File: src/rtl/fp_mul_exp_ctrl.sv
// Exponent-path sequencer for the float32 multiplier: drives the shared exponent adder,
// waits for the normaliser decision, then applies bias, range and special-value rules.
module fp_mul_exp_ctrl #(
    parameter int EXP_W = 8,
    parameter int BIAS  = 127
) (
    input  logic             clk,
    input  logic             rst_n,
    input  logic             in_valid,
    output logic             in_ready,
    input  logic [31:0]      op_a,
    input  logic [31:0]      op_b,
    output logic [EXP_W-1:0] exp_a_o,
    output logic [EXP_W-1:0] exp_b_o,
    input  logic [EXP_W:0]   exp_sum_i,
    output logic             norm_req,
    input  logic             norm_valid,
    input  logic             norm_inc,
    output logic             out_valid,
    input  logic             out_ready,
    output logic [EXP_W-1:0] exp_out,
    output logic             sign_out,
    output logic             ovf,
    output logic             unf,
    output logic             is_zero,
    output logic             is_inf,
    output logic             is_nan
);

    localparam int MAN_W = 31 - EXP_W;
    localparam int E_W   = EXP_W + 3;

    localparam logic [EXP_W-1:0] EXP_ALL1 = {EXP_W{1'b1}};
    localparam logic [EXP_W-1:0] EXP_ZERO = '0;
    localparam logic [E_W-1:0]   BIAS_E   = E_W'(BIAS);
    localparam logic [E_W-1:0]   MAX_E    = E_W'((1 << EXP_W) - 1);

    typedef enum logic [1:0] {
        IDLE,
        ADD,
        NORM,
        DONE
    } state_t;

    state_t             state_q, state_d;
    logic [31:0]        op_a_q, op_a_d;
    logic [31:0]        op_b_q, op_b_d;
    logic [EXP_W:0]     sum_q, sum_d;
    logic               in_ready_q, in_ready_d;
    logic               norm_req_q, norm_req_d;
    logic               out_valid_q, out_valid_d;
    logic [EXP_W-1:0]   exp_out_q, exp_out_d;
    logic               sign_out_q, sign_out_d;
    logic               ovf_q, ovf_d;
    logic               unf_q, unf_d;
    logic               is_zero_q, is_zero_d;
    logic               is_inf_q, is_inf_d;
    logic               is_nan_q, is_nan_d;

    logic [EXP_W-1:0]   ea, eb;
    logic [MAN_W-1:0]   ma, mb;
    logic               a_zero, b_zero, a_inf, b_inf, a_nan, b_nan;
    logic               any_special;
    logic               sign_prod;
    logic [E_W-1:0]     e_unb;

    assign ea = op_a_q[30 -: EXP_W];
    assign eb = op_b_q[30 -: EXP_W];
    assign ma = op_a_q[MAN_W-1:0];
    assign mb = op_b_q[MAN_W-1:0];

    // Denormals carry exponent zero and are flushed to zero along with true zeros.
    assign a_zero = (ea == EXP_ZERO);
    assign b_zero = (eb == EXP_ZERO);
    assign a_inf  = (ea == EXP_ALL1) && (ma == '0);
    assign b_inf  = (eb == EXP_ALL1) && (mb == '0);
    assign a_nan  = (ea == EXP_ALL1) && (ma != '0);
    assign b_nan  = (eb == EXP_ALL1) && (mb != '0);

    assign any_special = a_zero | b_zero | a_inf | b_inf | a_nan | b_nan;
    assign sign_prod   = op_a_q[31] ^ op_b_q[31];

    // Unbiased result in two's complement; the extra top bits hold the sign and headroom.
    assign e_unb = {2'b00, sum_q} - BIAS_E + {{(E_W-1){1'b0}}, norm_inc};

    assign exp_a_o   = ea;
    assign exp_b_o   = eb;
    assign in_ready  = in_ready_q;
    assign norm_req  = norm_req_q;
    assign out_valid = out_valid_q;
    assign exp_out   = exp_out_q;
    assign sign_out  = sign_out_q;
    assign ovf       = ovf_q;
    assign unf       = unf_q;
    assign is_zero   = is_zero_q;
    assign is_inf    = is_inf_q;
    assign is_nan    = is_nan_q;

    always_comb begin
        state_d    = state_q;
        op_a_d     = op_a_q;
        op_b_d     = op_b_q;
        sum_d      = sum_q;
        exp_out_d  = exp_out_q;
        sign_out_d = sign_out_q;
        ovf_d      = ovf_q;
        unf_d      = unf_q;
        is_zero_d  = is_zero_q;
        is_inf_d   = is_inf_q;
        is_nan_d   = is_nan_q;

        case (state_q)
            IDLE: begin
                if (in_valid && in_ready_q) begin
                    op_a_d  = op_a;
                    op_b_d  = op_b;
                    state_d = ADD;
                end
            end

            ADD: begin
                sum_d = exp_sum_i;
                if (any_special) begin
                    state_d    = DONE;
                    ovf_d      = 1'b0;
                    unf_d      = 1'b0;
                    is_zero_d  = 1'b0;
                    is_inf_d   = 1'b0;
                    is_nan_d   = 1'b0;
                    sign_out_d = sign_prod;
                    if (a_nan || b_nan || (a_inf && b_zero) || (b_inf && a_zero)) begin
                        is_nan_d   = 1'b1;
                        exp_out_d  = EXP_ALL1;
                        sign_out_d = 1'b0;
                    end else if (a_inf || b_inf) begin
                        is_inf_d  = 1'b1;
                        exp_out_d = EXP_ALL1;
                    end else begin
                        is_zero_d = 1'b1;
                        exp_out_d = EXP_ZERO;
                    end
                end else begin
                    state_d = NORM;
                end
            end

            NORM: begin
                if (norm_valid) begin
                    state_d    = DONE;
                    sign_out_d = sign_prod;
                    ovf_d      = 1'b0;
                    unf_d      = 1'b0;
                    is_zero_d  = 1'b0;
                    is_inf_d   = 1'b0;
                    is_nan_d   = 1'b0;
                    if (e_unb[E_W-1] || (e_unb == '0)) begin
                        unf_d     = 1'b1;
                        is_zero_d = 1'b1;
                        exp_out_d = EXP_ZERO;
                    end else if (e_unb >= MAX_E) begin
                        ovf_d     = 1'b1;
                        is_inf_d  = 1'b1;
                        exp_out_d = EXP_ALL1;
                    end else begin
                        exp_out_d = e_unb[EXP_W-1:0];
                    end
                end
            end

            DONE: begin
                if (out_ready) begin
                    state_d = IDLE;
                end
            end

            default: state_d = IDLE;
        endcase

        // Handshake strobes are registered from the next state so they track it exactly.
        in_ready_d  = (state_d == IDLE);
        norm_req_d  = (state_d == NORM);
        out_valid_d = (state_d == DONE);
    end

    always_ff @(posedge clk or negedge rst_n) begin
        if (!rst_n) begin
            state_q     <= IDLE;
            op_a_q      <= '0;
            op_b_q      <= '0;
            sum_q       <= '0;
            in_ready_q  <= 1'b0;
            norm_req_q  <= 1'b0;
            out_valid_q <= 1'b0;
            exp_out_q   <= '0;
            sign_out_q  <= 1'b0;
            ovf_q       <= 1'b0;
            unf_q       <= 1'b0;
            is_zero_q   <= 1'b0;
            is_inf_q    <= 1'b0;
            is_nan_q    <= 1'b0;
        end else begin
            state_q     <= state_d;
            op_a_q      <= op_a_d;
            op_b_q      <= op_b_d;
            sum_q       <= sum_d;
            in_ready_q  <= in_ready_d;
            norm_req_q  <= norm_req_d;
            out_valid_q <= out_valid_d;
            exp_out_q   <= exp_out_d;
            sign_out_q  <= sign_out_d;
            ovf_q       <= ovf_d;
            unf_q       <= unf_d;
            is_zero_q   <= is_zero_d;
            is_inf_q    <= is_inf_d;
            is_nan_q    <= is_nan_d;
        end
    end

endmodule

File: config.mk
export PLATFORM = ihp-sg13g2
export DESIGN_NAME = fp_mul_exp_ctrl
export DESIGN_NICKNAME = d
export VERILOG_FILES = /design/src/rtl/fp_mul_exp_ctrl.sv
export SDC_FILE = /design/constraint.sdc
export NUM_CORES = 1
export LEC_CHECK = 0
export BUFFER_PORTS_ARGS = -buffer_cell sg13g2_buf_4
export CELL_PAD_IN_SITES_DETAIL_PLACEMENT = 1
export CELL_PAD_IN_SITES_GLOBAL_PLACEMENT = 2
export CORE_MARGIN = 20
export CORE_UTILIZATION = 33
export CTS_CLUSTER_SIZE = 8
export DETAILED_ROUTE_END_ITERATION = 6
export HOLD_SLACK_MARGIN = 0.08
export PLACE_DENSITY_LB_ADDON = 0.1
export SLEW_MARGIN = 25
export SYNTH_ARGS = -nofsm -noshare
export SYNTH_HDL_FRONTEND = slang
export SYNTH_SLANG_ARGS = --single-unit
File: constraint.sdc
create_clock -name clk -period 1.16 [get_ports clk]
set_input_delay 0.116 -clock clk [delete_from_list [all_inputs] [get_ports clk]]
set_output_delay 0.116 -clock clk [all_outputs]
set_load 0.005 [all_outputs]
==> metrics, run 1 <==
worst path cell trace=buf_2 > nand4_1 > buf_2 > or2_1 > nand3b_1 > a21oi_2 > buf_2 > o21ai_1 > or2_1; hold path start=norm_inc; most used cell, CP=buf_2; Worst EP arrival=between 1 and 1.5 ns; GR peak layer=Metal2; Antenna Violating Nets Remaining=0; Initial DRT Pass Iterations=4; Routed WL=16300 µm; full die area=roughly 36000 µm²; skew final=0.00246 ns; Period Utilization, post-route=104%; Worst-Skew Late Latency=0.29 ns; Hold EP=exp_out[0]; Layout Utilization=a little over half; final hold vios=0; share of layout cells above drive strength 1=28.2%; Synth warnings=1; register bit count reported by yosys=92; largest cells by area after synthesis=dfrbpq_1 (62%), mux2_1 (18%), nor4_1 (2.1%); CTS tree=built; unrepaired setup endpoints after global routing=yes; Highest Clock Rate=between 800 and 900 MHz; initial antenna violation count=0; commonest cells in the netlist=dfrbpq_1 (92), mux2_1 (71), buf_1 (20); CTS max path bufs=2; Fillers=1278; DRT iter0 DRCs=roughly 120; Distinct cells, synth=28; setup slack, reg-to-reg=-0.04 ns; root buf cell=buf_8; CP endpoint kind=flip-flop; max cap viols=0; worst vdd ir=0.0214 V; slowest stage delay, CP=roughly 0.18 ns; Worst R2R End=state_q[0]; total gr overflow=0; failing checks=fanout limit, setup timing; row cnt=38; Worst Reg2Reg Path Length in Cells=9; Hold Worst Slack=between 0.1 and 0.15 ns; max-fanout violation count=1; largest net degree at the start of global routing=17; Finished Cell Area=between 10000 and 15000 µm²; sequential-to-total area share from yosys stat=between 60% and 70%; synth-to-layout area growth=56.7%; Syn Std Cell Area=approximately 7300 µm²; DPL Wire Length=12500 µm; first-pass GRT wire length=between 20000 and 30000 µm; run status=finished, violations left; placed insts=slightly below 500; final setup fails=14; die width=189 µm; Leakage=677 nW; via/cell ratio=approximately 5.4; hold depth=4; Taps Inserted=0; H-tree levels=4; Worst EP required=1.33 ns; clk sinks=92; core area=21300 µm²; Worst setup SP type=flip-flop; critical setup path kind=reg2reg; Hold WC Path Type=in2reg; setup total negative slack=-0.393 ns; Max-Slew Margin vs Limit=90.1%; CP max stage cell=dfrbpq_1; Final Slew Violations=0; DRC violations left=0; Max Fanout on Critical Path=7; chip height=roughly 190 µm; post-route minimum period=around 1.2 ns; top cell type by total area after synthesis=dfrbpq_1; # nets final=662; vias=between 3000 and 4000; GRT Metal2 Usage=between 10 and 15%; worst r2r src=op_a_q[24]; Worst-Margin Slew=between 0.2 and 0.25 ns; GRT Total Usage=6.25%; Main synth FF type=dfrbpq_1; Metal4 Track Usage GR=0%; clock slew at reported path FFs=roughly 0.030 ns; area post-placement=9380 µm²; number of global-route vias before repair=roughly 3700; initial core utilization=between 30% and 40%; cells after synthesis=322; top cell type's share of synthesized area=slightly above 60%; GPL Wtd Cong=0.530; ant diodes=0; Avg Inst Size Synth=about 23 µm²; input/output buffers=111; power density over the cells=about 1200 nW/µm²; most frequent cell after synthesis=dfrbpq_1; non-filler instance count after layout=585; IO Pins=between 100 and 150; Net Count, Synth=around 400; DR WL/cell=27.8 µm; CTS buffer count=17; Metal3 GRT Util=10.6%; fin worst setup slack=-0.0417 ns
==> power breakdown <==
part	switching (mW)	total, mW	internal, mW
clock	0.948	3.02	2.07
sequential	0.624	7.10	6.47
combinational	1.26	3.43	2.17
==> cells by family (layout without fill, tap and decap cells) <==
family	after synthesis	in the layout	synth area share, %
flops	92	92	61.6
compound gates	37	37	5.38
simple gates	71	71	9.45
buf+inv	44	307	4.56
xor+xnor	7	7	1.39
mux	71	71	17.6
==> repair_timing <==
item | CTS | global route
setup endpoints to repair | 17 | 17
pin swaps | 10 | 4
hold endpoints to repair | 75 | 0
setup buffers | 2 | 2
hold buffers | 75 | 0
resized for setup | 6 | 6
gates cloned | 0 | 0
==> sequential cells by signal, indices dropped and copies added (netlist names) <==
signal / cells
exp_out: 8
in_ready: 1
is_inf: 1
is_nan: 1
is_zero: 1
norm_req: 1
op_a_q: 32
op_b_q: 32
out_valid: 1
ovf: 1
sign_out: 1
state_q: 2
sum_q: 9
unf: 1
==> per-layer routing <==
metal	wire length, µm	vias up
Metal3	7510	8
Metal1	-	1740
Metal5	0	-
Metal4	28	0
Metal2	8740	1390
==> how the worst max path moves through the flow <==
stage	depth (start not counted)	slack [ns]	start	to
2_1_floorplan	6	0.09	sum_q[3]	is_inf
3_3_place_gp	6	-0.09	op_a_q[0]	is_inf
3_5_place_dp	6	-0.1	op_a_q[0]	is_inf
4_1_cts	9	-0.07	op_a_q[25]	state_q[0]
5_1_grt	9	-0.16	op_a_q[24]	is_zero
6_report	9	-0.04	op_a_q[24]	state_q[0]
==> worst max-delay path: cells and delay by family (launching register included) <==
family          cells  cell delay (ns)
buf+inv             3             0.33
flops               1             0.18
compound gates      2             0.18
simple gates        4             0.41
==> cell type report <==
type	count	area, µm²	share of cell area (%)
Clock inverter	4	21.8	0.190
Timing Repair Buffer	272	3580	31.2
Clock buffer	17	749	6.53
Multi-Input combinational cell	186	2530	22.1
Sequential cell	92	4510	39.3
Inverter	14	76.2	0.665
==> cells in the final DEF (no fill, tap or decap), drive strengths merged <==
master	netlist	final
buf	30	214
dfrbpq	92	92
dlygate4sd3	0	75
mux2	71	71
inv	14	18
o21ai	14	14
nor4	14	14
a22oi	12	12
nor2	10	10
nand2	9	9
nand4	8	8
nor2b	6	6
nand3	5	5
xnor2	5	5
nor3	5	5
a21oi	5	5
and2	4	4
a21o	4	4
or3	3	3
and4	3	3
or2	2	2
xor2	2	2
a221oi	2	2
nand3b	1	1
and3	1	1
==> through the flow <==
stage | total power, mW | worst slack [ns]
after floorplan | 8.73 | 0.0854
after global placement | 10.3 | -0.0853
after detailed placement | 10.4 | -0.100
after CTS | 13.7 | -0.0662
after global routing | 14.3 | -0.157
final | 13.6 | -0.0417
(Power assumes the default switching activity.)
==> run 2, diff against run 1 <==
--- a/config.mk
+++ b/config.mk
@@ -6,14 +6,12 @@
 export NUM_CORES = 1
 export LEC_CHECK = 0
 export BUFFER_PORTS_ARGS = -buffer_cell sg13g2_buf_4
-export CELL_PAD_IN_SITES_DETAIL_PLACEMENT = 1
-export CELL_PAD_IN_SITES_GLOBAL_PLACEMENT = 2
 export CORE_MARGIN = 20
-export CORE_UTILIZATION = 33
+export CORE_UTILIZATION = 53
 export CTS_CLUSTER_SIZE = 8
 export DETAILED_ROUTE_END_ITERATION = 6
 export HOLD_SLACK_MARGIN = 0.08
-export PLACE_DENSITY_LB_ADDON = 0.1
+export PLACE_DENSITY = 0.81
 export SLEW_MARGIN = 25
 export SYNTH_ARGS = -nofsm -noshare
 export SYNTH_HDL_FRONTEND = slang
==> constraint.sdc (replaced) <==
create_clock -name clk -period 1.3 [get_ports clk]
set_input_delay 0.13 -clock clk [delete_from_list [all_inputs] [get_ports clk]]
set_output_delay 0.13 -clock clk [all_outputs]
set_load 0.005 [all_outputs]
==> run 2 against run 1 <==
Net effect:
- the run ends with fanout limit unresolved
- register-to-register slack improved by 0.06 ns
- die area fell by 30%
- hold slack got worse by 0.047 ns
- flip-flop and latch count did not move
- combinational power fell by 18%
- global-route usage rose by 3.0 points
==> metrics, run 2 (synthesized netlist as in run 1, its figures left out) <==
ant diodes=0; worst path bufs/invs=1; setup slack, reg-to-reg=between 0.015 and 0.02 ns; Worst Reg2Reg Path Length in Cells=7; initial antenna violation count=0; setup total negative slack=0 ns; critical path's top delay family=simple AND/OR/NAND/NOR gates; Worst R2R End=is_inf; share of layout cells above drive strength 1=29.0%; initial core utilization=between 50 and 60%; FF+latch area=~4500 µm²; Hold EP=exp_out[0]; final hold vios=0; Highest Clock Rate=around 780 MHz; Worst-Margin Slew=around 0.25 ns; synth-to-layout area growth=48.4%; core area=roughly 13000 µm²; input/output buffers=between 100 and 150; CTS max path bufs=2; Worst EP required=~1.5 ns; Metal4 wire length=558 µm; final setup fails=0; max cap viols=0; H-tree levels=4; clk sinks=92; Leakage=between 200 and 300 nW; worst r2r src=op_b_q[10]; Finished Cell Area=~11000 µm²; switching share of power=~22%; Antenna Violating Nets Remaining=0; CP endpoint kind=flip-flop; via/cell ratio=5.89; area of the multi-input gates=roughly 2500 µm²; hold depth=4; max-fanout violation count=1; power share of the sequential group=between 50% and 60%; WL Metal2=approximately 9200 µm; IO Pins=~110; run status=finished, violations left; hold path start=norm_inc; row cnt=30; full die area=24800 µm²; first-pass GRT wire length=around 25000 µm; Fillers=412; CTS tree=built; pre-CTS WS=between 0.06 and 0.07 ns; Max Fanout on Critical Path=2; GPL Wtd Cong=~0.56; Gate power share=25.9%; Final Slew Violations=0; most frequent cells in the layout=buf_4 (115), dfrbpq_1 (91), dlygate4sd3_1 (76); non-filler instance count after layout=between 500 and 600; most common cell after layout, fill and taps aside=buf_4; slowest stage delay, CP=around 0.26 ns; Taps Inserted=0; Clk pwr share=between 10% and 20%; failing checks=fanout limit; Hold WC Path Type=in2reg; chip height=approximately 160 µm; routed wl Metal3=around 6900 µm; total gr overflow=0; Max-Slew Margin vs Limit=between 80% and 90%; skew final=slightly above 0.004 ns; worst path cell trace=nor4_1 > and4_2 > nand3_1 > a22oi_1 > buf_2 > a221oi_1 > a21oi_1; largest net degree at the start of global routing=17; # nets final=between 600 and 700; power density over the cells=1000 nW/µm²; Period Utilization, post-route=a little over nine tenths; root buf cell=buf_4; Worst EP arrival=~1.5 ns; number of global-route vias before repair=between 3000 and 4000; Pint=8.47 mW; Initial DRT Pass Iterations=4; fin worst setup slack=0.0158 ns; worst vdd ir=approximately 0.014 V; CTS buffer count=17; CP max stage cell=and4_2; vias=3232; clock slew at reported path FFs=0.03 ns; Worst-Skew Late Latency=approximately 0.33 ns; DRC violations left=0; Worst setup SP type=flip-flop; GRT Total Usage=9.29%; die width=157 µm; Layout Utilization=81.8%; P_sw=~2.4 mW; DRT iter0 DRCs=approximately 170; DPL Wire Length=between 10000 and 15000 µm; Top Registers=op_a_q (32), op_b_q (32), sum_q (9); area post-placement=slightly above 9000 µm²; post-route minimum period=about 1.3 ns; DR WL/cell=30.4 µm; critical setup path kind=reg2reg; Routed WL=16700 µm; placed insts=about 450
==> run 2: power groups by stage <==
stage,Sequential [mW],Combinational [mW],Clock (mW)
after floorplan,6.21,1.57,0
after global placement,6.35,2.52,0
after detailed placement,6.39,2.57,0
after CTS,6.37,2.72,1.62
after global routing,6.55,3.06,1.73
final,6.43,2.82,1.62
==> run 2: worst reg2reg max path: cells and delay by family, from the launching register on <==
family | cells | stage delay (ns)
AOI/OAI and AO/OA | 3 | 0.32
buffers and inverters | 1 | 0.13
DFF | 1 | 0.18
and+or+nand+nor | 3 | 0.54
==> run 2: cell type report <==
class | instances | area share (%)
sequential | 92 | 41.5
timing repair buffer | 236 | 30.7
multi-input combinational | 186 | 23.3
clock buffer | 17 | 3.61
inverter | 14 | 0.702
clock inverter | 4 | 0.201
==> run 2: metal layers <==
layer / track usage [%] / up-vias / part of all wire (%)
Metal1: - / 1668 / -
Metal2: 24.6 / 1478 / 55
Metal3: 13.5 / 82 / 41
Metal4: 0.356 / 4 / 3.3
Metal5: 0 / - / 0.29
==> run 2: worst max-delay path by stage <==
stage | startpoint | endpoint | slack [ns] | cells past startpoint
final | op_b_q[10] | is_inf | 0.02 | 7
after global routing | op_a_q[19] | is_inf | -0.04 | 7
after floorplan | sum_q[3] | is_inf | 0.23 | 6
after CTS | op_a_q[10] | sign_out | 0.04 | 6
after detailed placement | op_a_q[10] | sign_out | 0.07 | 6
after global placement | op_a_q[6] | sign_out | 0.1 | 6
==> run 2: per-stage QoR <==
step	hold slack [ns]	total power, mW
global placement	0.280	8.88
global route	0.0985	11.3
finish	0.0968	10.9
floorplan	0.226	7.79
CTS	0.0885	10.7
detailed placement	0.288	8.96
==> run 2: timing repair <==
item                                   4_1_cts  5_1_grt
endpoints found under the hold margin       79        0
hold buffers                                76        0
setup endpoints to repair                    0       17
resized for setup                            0       11
setup buffers                                0        3
==> run 3, diff against run 2 <==
--- a/config.mk
+++ b/config.mk
@@ -8,10 +8,12 @@
 export BUFFER_PORTS_ARGS = -buffer_cell sg13g2_buf_4
 export CORE_MARGIN = 20
 export CORE_UTILIZATION = 53
+export CTS_BUF_LIST = sg13g2_buf_4 sg13g2_buf_8 sg13g2_buf_16
 export CTS_CLUSTER_SIZE = 8
 export DETAILED_ROUTE_END_ITERATION = 6
 export HOLD_SLACK_MARGIN = 0.08
 export PLACE_DENSITY = 0.81
+export SETUP_SLACK_MARGIN = 0.4
 export SLEW_MARGIN = 25
 export SYNTH_ARGS = -nofsm -noshare
 export SYNTH_HDL_FRONTEND = slang
==> run 3 against run 2 <==
Net effect:
- the flow finishes with violations (fanout limit, setup timing)
- fmax shrank 2.7%
- sequential power rose by 4.2%
- clock skew is 0.0038 ns higher
- critical path depth grew 2
- die area did not move
- power rose by 23%
- cell area rose by 15%
- setup slack lost 0.035 ns
- flip-flop and latch count did not move
- count of clock-buffer cells in the layout unchanged
==> metrics, run 3 (synthesized netlist as in run 1, its figures left out) <==
post-route minimum period=between 1 and 1.5 ns; run status=finished, violations left; clock slew at reported path FFs=roughly 0.04 ns; DRT iter0 DRCs=between 300 and 400; Gate power share=between 20 and 30%; Highest Clock Rate=758 MHz; Worst EP arrival=roughly 1.7 ns; Clk pwr share=between 20% and 30%; Taps Inserted=0; switching share of power=24.1%; final hold vios=0; largest net degree at the start of global routing=17; Pint=10.1 mW; Hold Worst Slack=0.137 ns; total gr overflow=0; CTS buffer count=17; root buf cell=buf_4; Fillers=232; fin worst setup slack=-0.0197 ns; max-fanout violation count=1; power density over the cells=approximately 1100 nW/µm²; most common cell after layout, fill and taps aside=buf_4; Initial DRT Pass Iterations=4; most frequent cells in the layout=buf_4 (106), dlygate4sd3_1 (78), mux2_1 (71); Max-Slew Margin vs Limit=around 87%; final setup fails=4; Worst EP required=1.63 ns; skew final=between 0.007 and 0.008 ns; Worst-Skew Late Latency=about 0.46 ns; area post-placement=roughly 9000 µm²; via/cell ratio=between 6 and 7; vias=a little under 4000; pre-CTS WS=0.0293 ns; worst vdd ir=0.0119 V; core area=around 13000 µm²; # nets final=669; unrepaired setup endpoints after global routing=yes; DRC violations left=0; Routed WL=22200 µm; share of layout cells above drive strength 1=around 37%; IO Pins=approximately 110; initial antenna violation count=0; ant diodes=0; die width=between 150 and 200 µm; clk sinks=between 90 and 100; Antenna Violating Nets Remaining=0; first-pass GRT wire length=27800 µm; Hold WC Path Type=in2reg; Worst setup SP type=flip-flop; Top Registers=op_a_q (32), op_b_q (32), sum_q (9); failing checks=fanout limit, setup timing; CP endpoint kind=flip-flop; H-tree levels=4; CTS tree=built; max cap viols=0; DPL Wire Length=11400 µm; Leakage=234 nW; number of global-route vias before repair=3601; Layout Utilization=about 94%; GPL Wtd Cong=~0.55; area of the multi-input gates=around 2600 µm²; Worst-Margin Slew=around 0.33 ns; chip height=157 µm; critical setup path kind=reg2reg; power share of the sequential group=between 50% and 60%; Power Total=13.3 mW; Final Slew Violations=0; Max Fanout on Critical Path=7; input/output buffers=around 110; Finished Cell Area=roughly 12000 µm²; CTS max path bufs=2; P_sw=approximately 3.2 mW; full die area=between 20000 and 25000 µm²; FF+latch area=4570 µm²; GRT Total Usage=approximately 10%; row cnt=30; Period Utilization, post-route=102%; synth-to-layout area growth=70.1%; DR WL/cell=36.8 µm; initial core utilization=between 50% and 60%
==> run 3: changes by cell type in the layout (fill, tap and decap cells not counted), moves of 3 or more <==
cell,before,now
dfrbpq_2,1,37
inv_1,18,29
nor2_2,0,3
buf_2,12,9
nor2_1,10,7
nor4_2,4,10
buf_4,115,106
buf_16,0,29
buf_1,29,52
nor4_1,10,4
dfrbpq_1,91,55
==> run 3: layout make-up <==
| class | count | area share [%] |
|---|---|---|
| timing repair buffer | 279 | 35.1 |
| clock inverter | 15 | 0.656 |
| clock buffer | 17 | 5.95 |
| sequential | 92 | 36.7 |
| inverter | 14 | 0.612 |
| multi-input combinational | 186 | 21.0 |
==> run 3: timing repair <==
item                       in CTS  in global routing
gates resized for setup        60                 66
setup buffers                  27                 24
hold buffers                   78                  0
pin swaps                      26                 18
setup endpoints to repair     108                117
hold endpoints to repair       98                  0
==> run 3: critical path, stage by stage, from the launching register on <==
cell and delay (ns):
dfrbpq_2 0.19, nand4_1 0.13, buf_2 0.12, buf_1 0.07
nor3_2 0.11, a221oi_1 0.11, buf_2 0.14, buf_1 0.08
o21ai_1 0.13, a22oi_1 0.11
==> run 3: through the flow <==
step                std cells  TNS [ns]
finish                    603   -0.0517
global route              603    -0.475
CTS                       579         0
global placement          442         0
floorplan                 322         0
detailed placement        442         0
==> run 3: final timing paths <==
check / endpoint / cells past startpoint / slack, ns / start
max: exp_out[5] / 9 / -0.02 / sum_q[3]
min: exp_out[1] / 5 / 0.14 / norm_inc
max reg2reg: exp_out[5] / 9 / -0.02 / sum_q[3]
min reg2reg: ovf / 2 / 0.30 / ovf
max in group asynchronous: op_b_q[1] / 4 / 0.51 / rst_n
min in group asynchronous: op_a_q[24] / 2 / 0.27 / rst_n
==> run 3: routing by layer <==
metal | track usage [%] | vias to the layer above | routed length (µm)
Metal4 | 0.150 | 7 | 1460
Metal1 | - | 1769 | -
Metal3 | 13.9 | 214 | 8200
Metal2 | 29.2 | 1884 | 12500
Metal5 | 0 | - | 37
==> run 3: power by group through the flow <==
| stage | registers [mW] | logic (mW) | clock network [mW] |
|---|---|---|---|
| after floorplan | 6.27 | 1.66 | 0 |
| after detailed placement | 6.48 | 2.52 | 0 |
| final | 6.70 | 3.76 | 2.85 |
| after global placement | 6.42 | 2.47 | 0 |
| after global routing | 6.79 | 3.98 | 2.97 |
| after CTS | 6.50 | 3.05 | 2.81 |
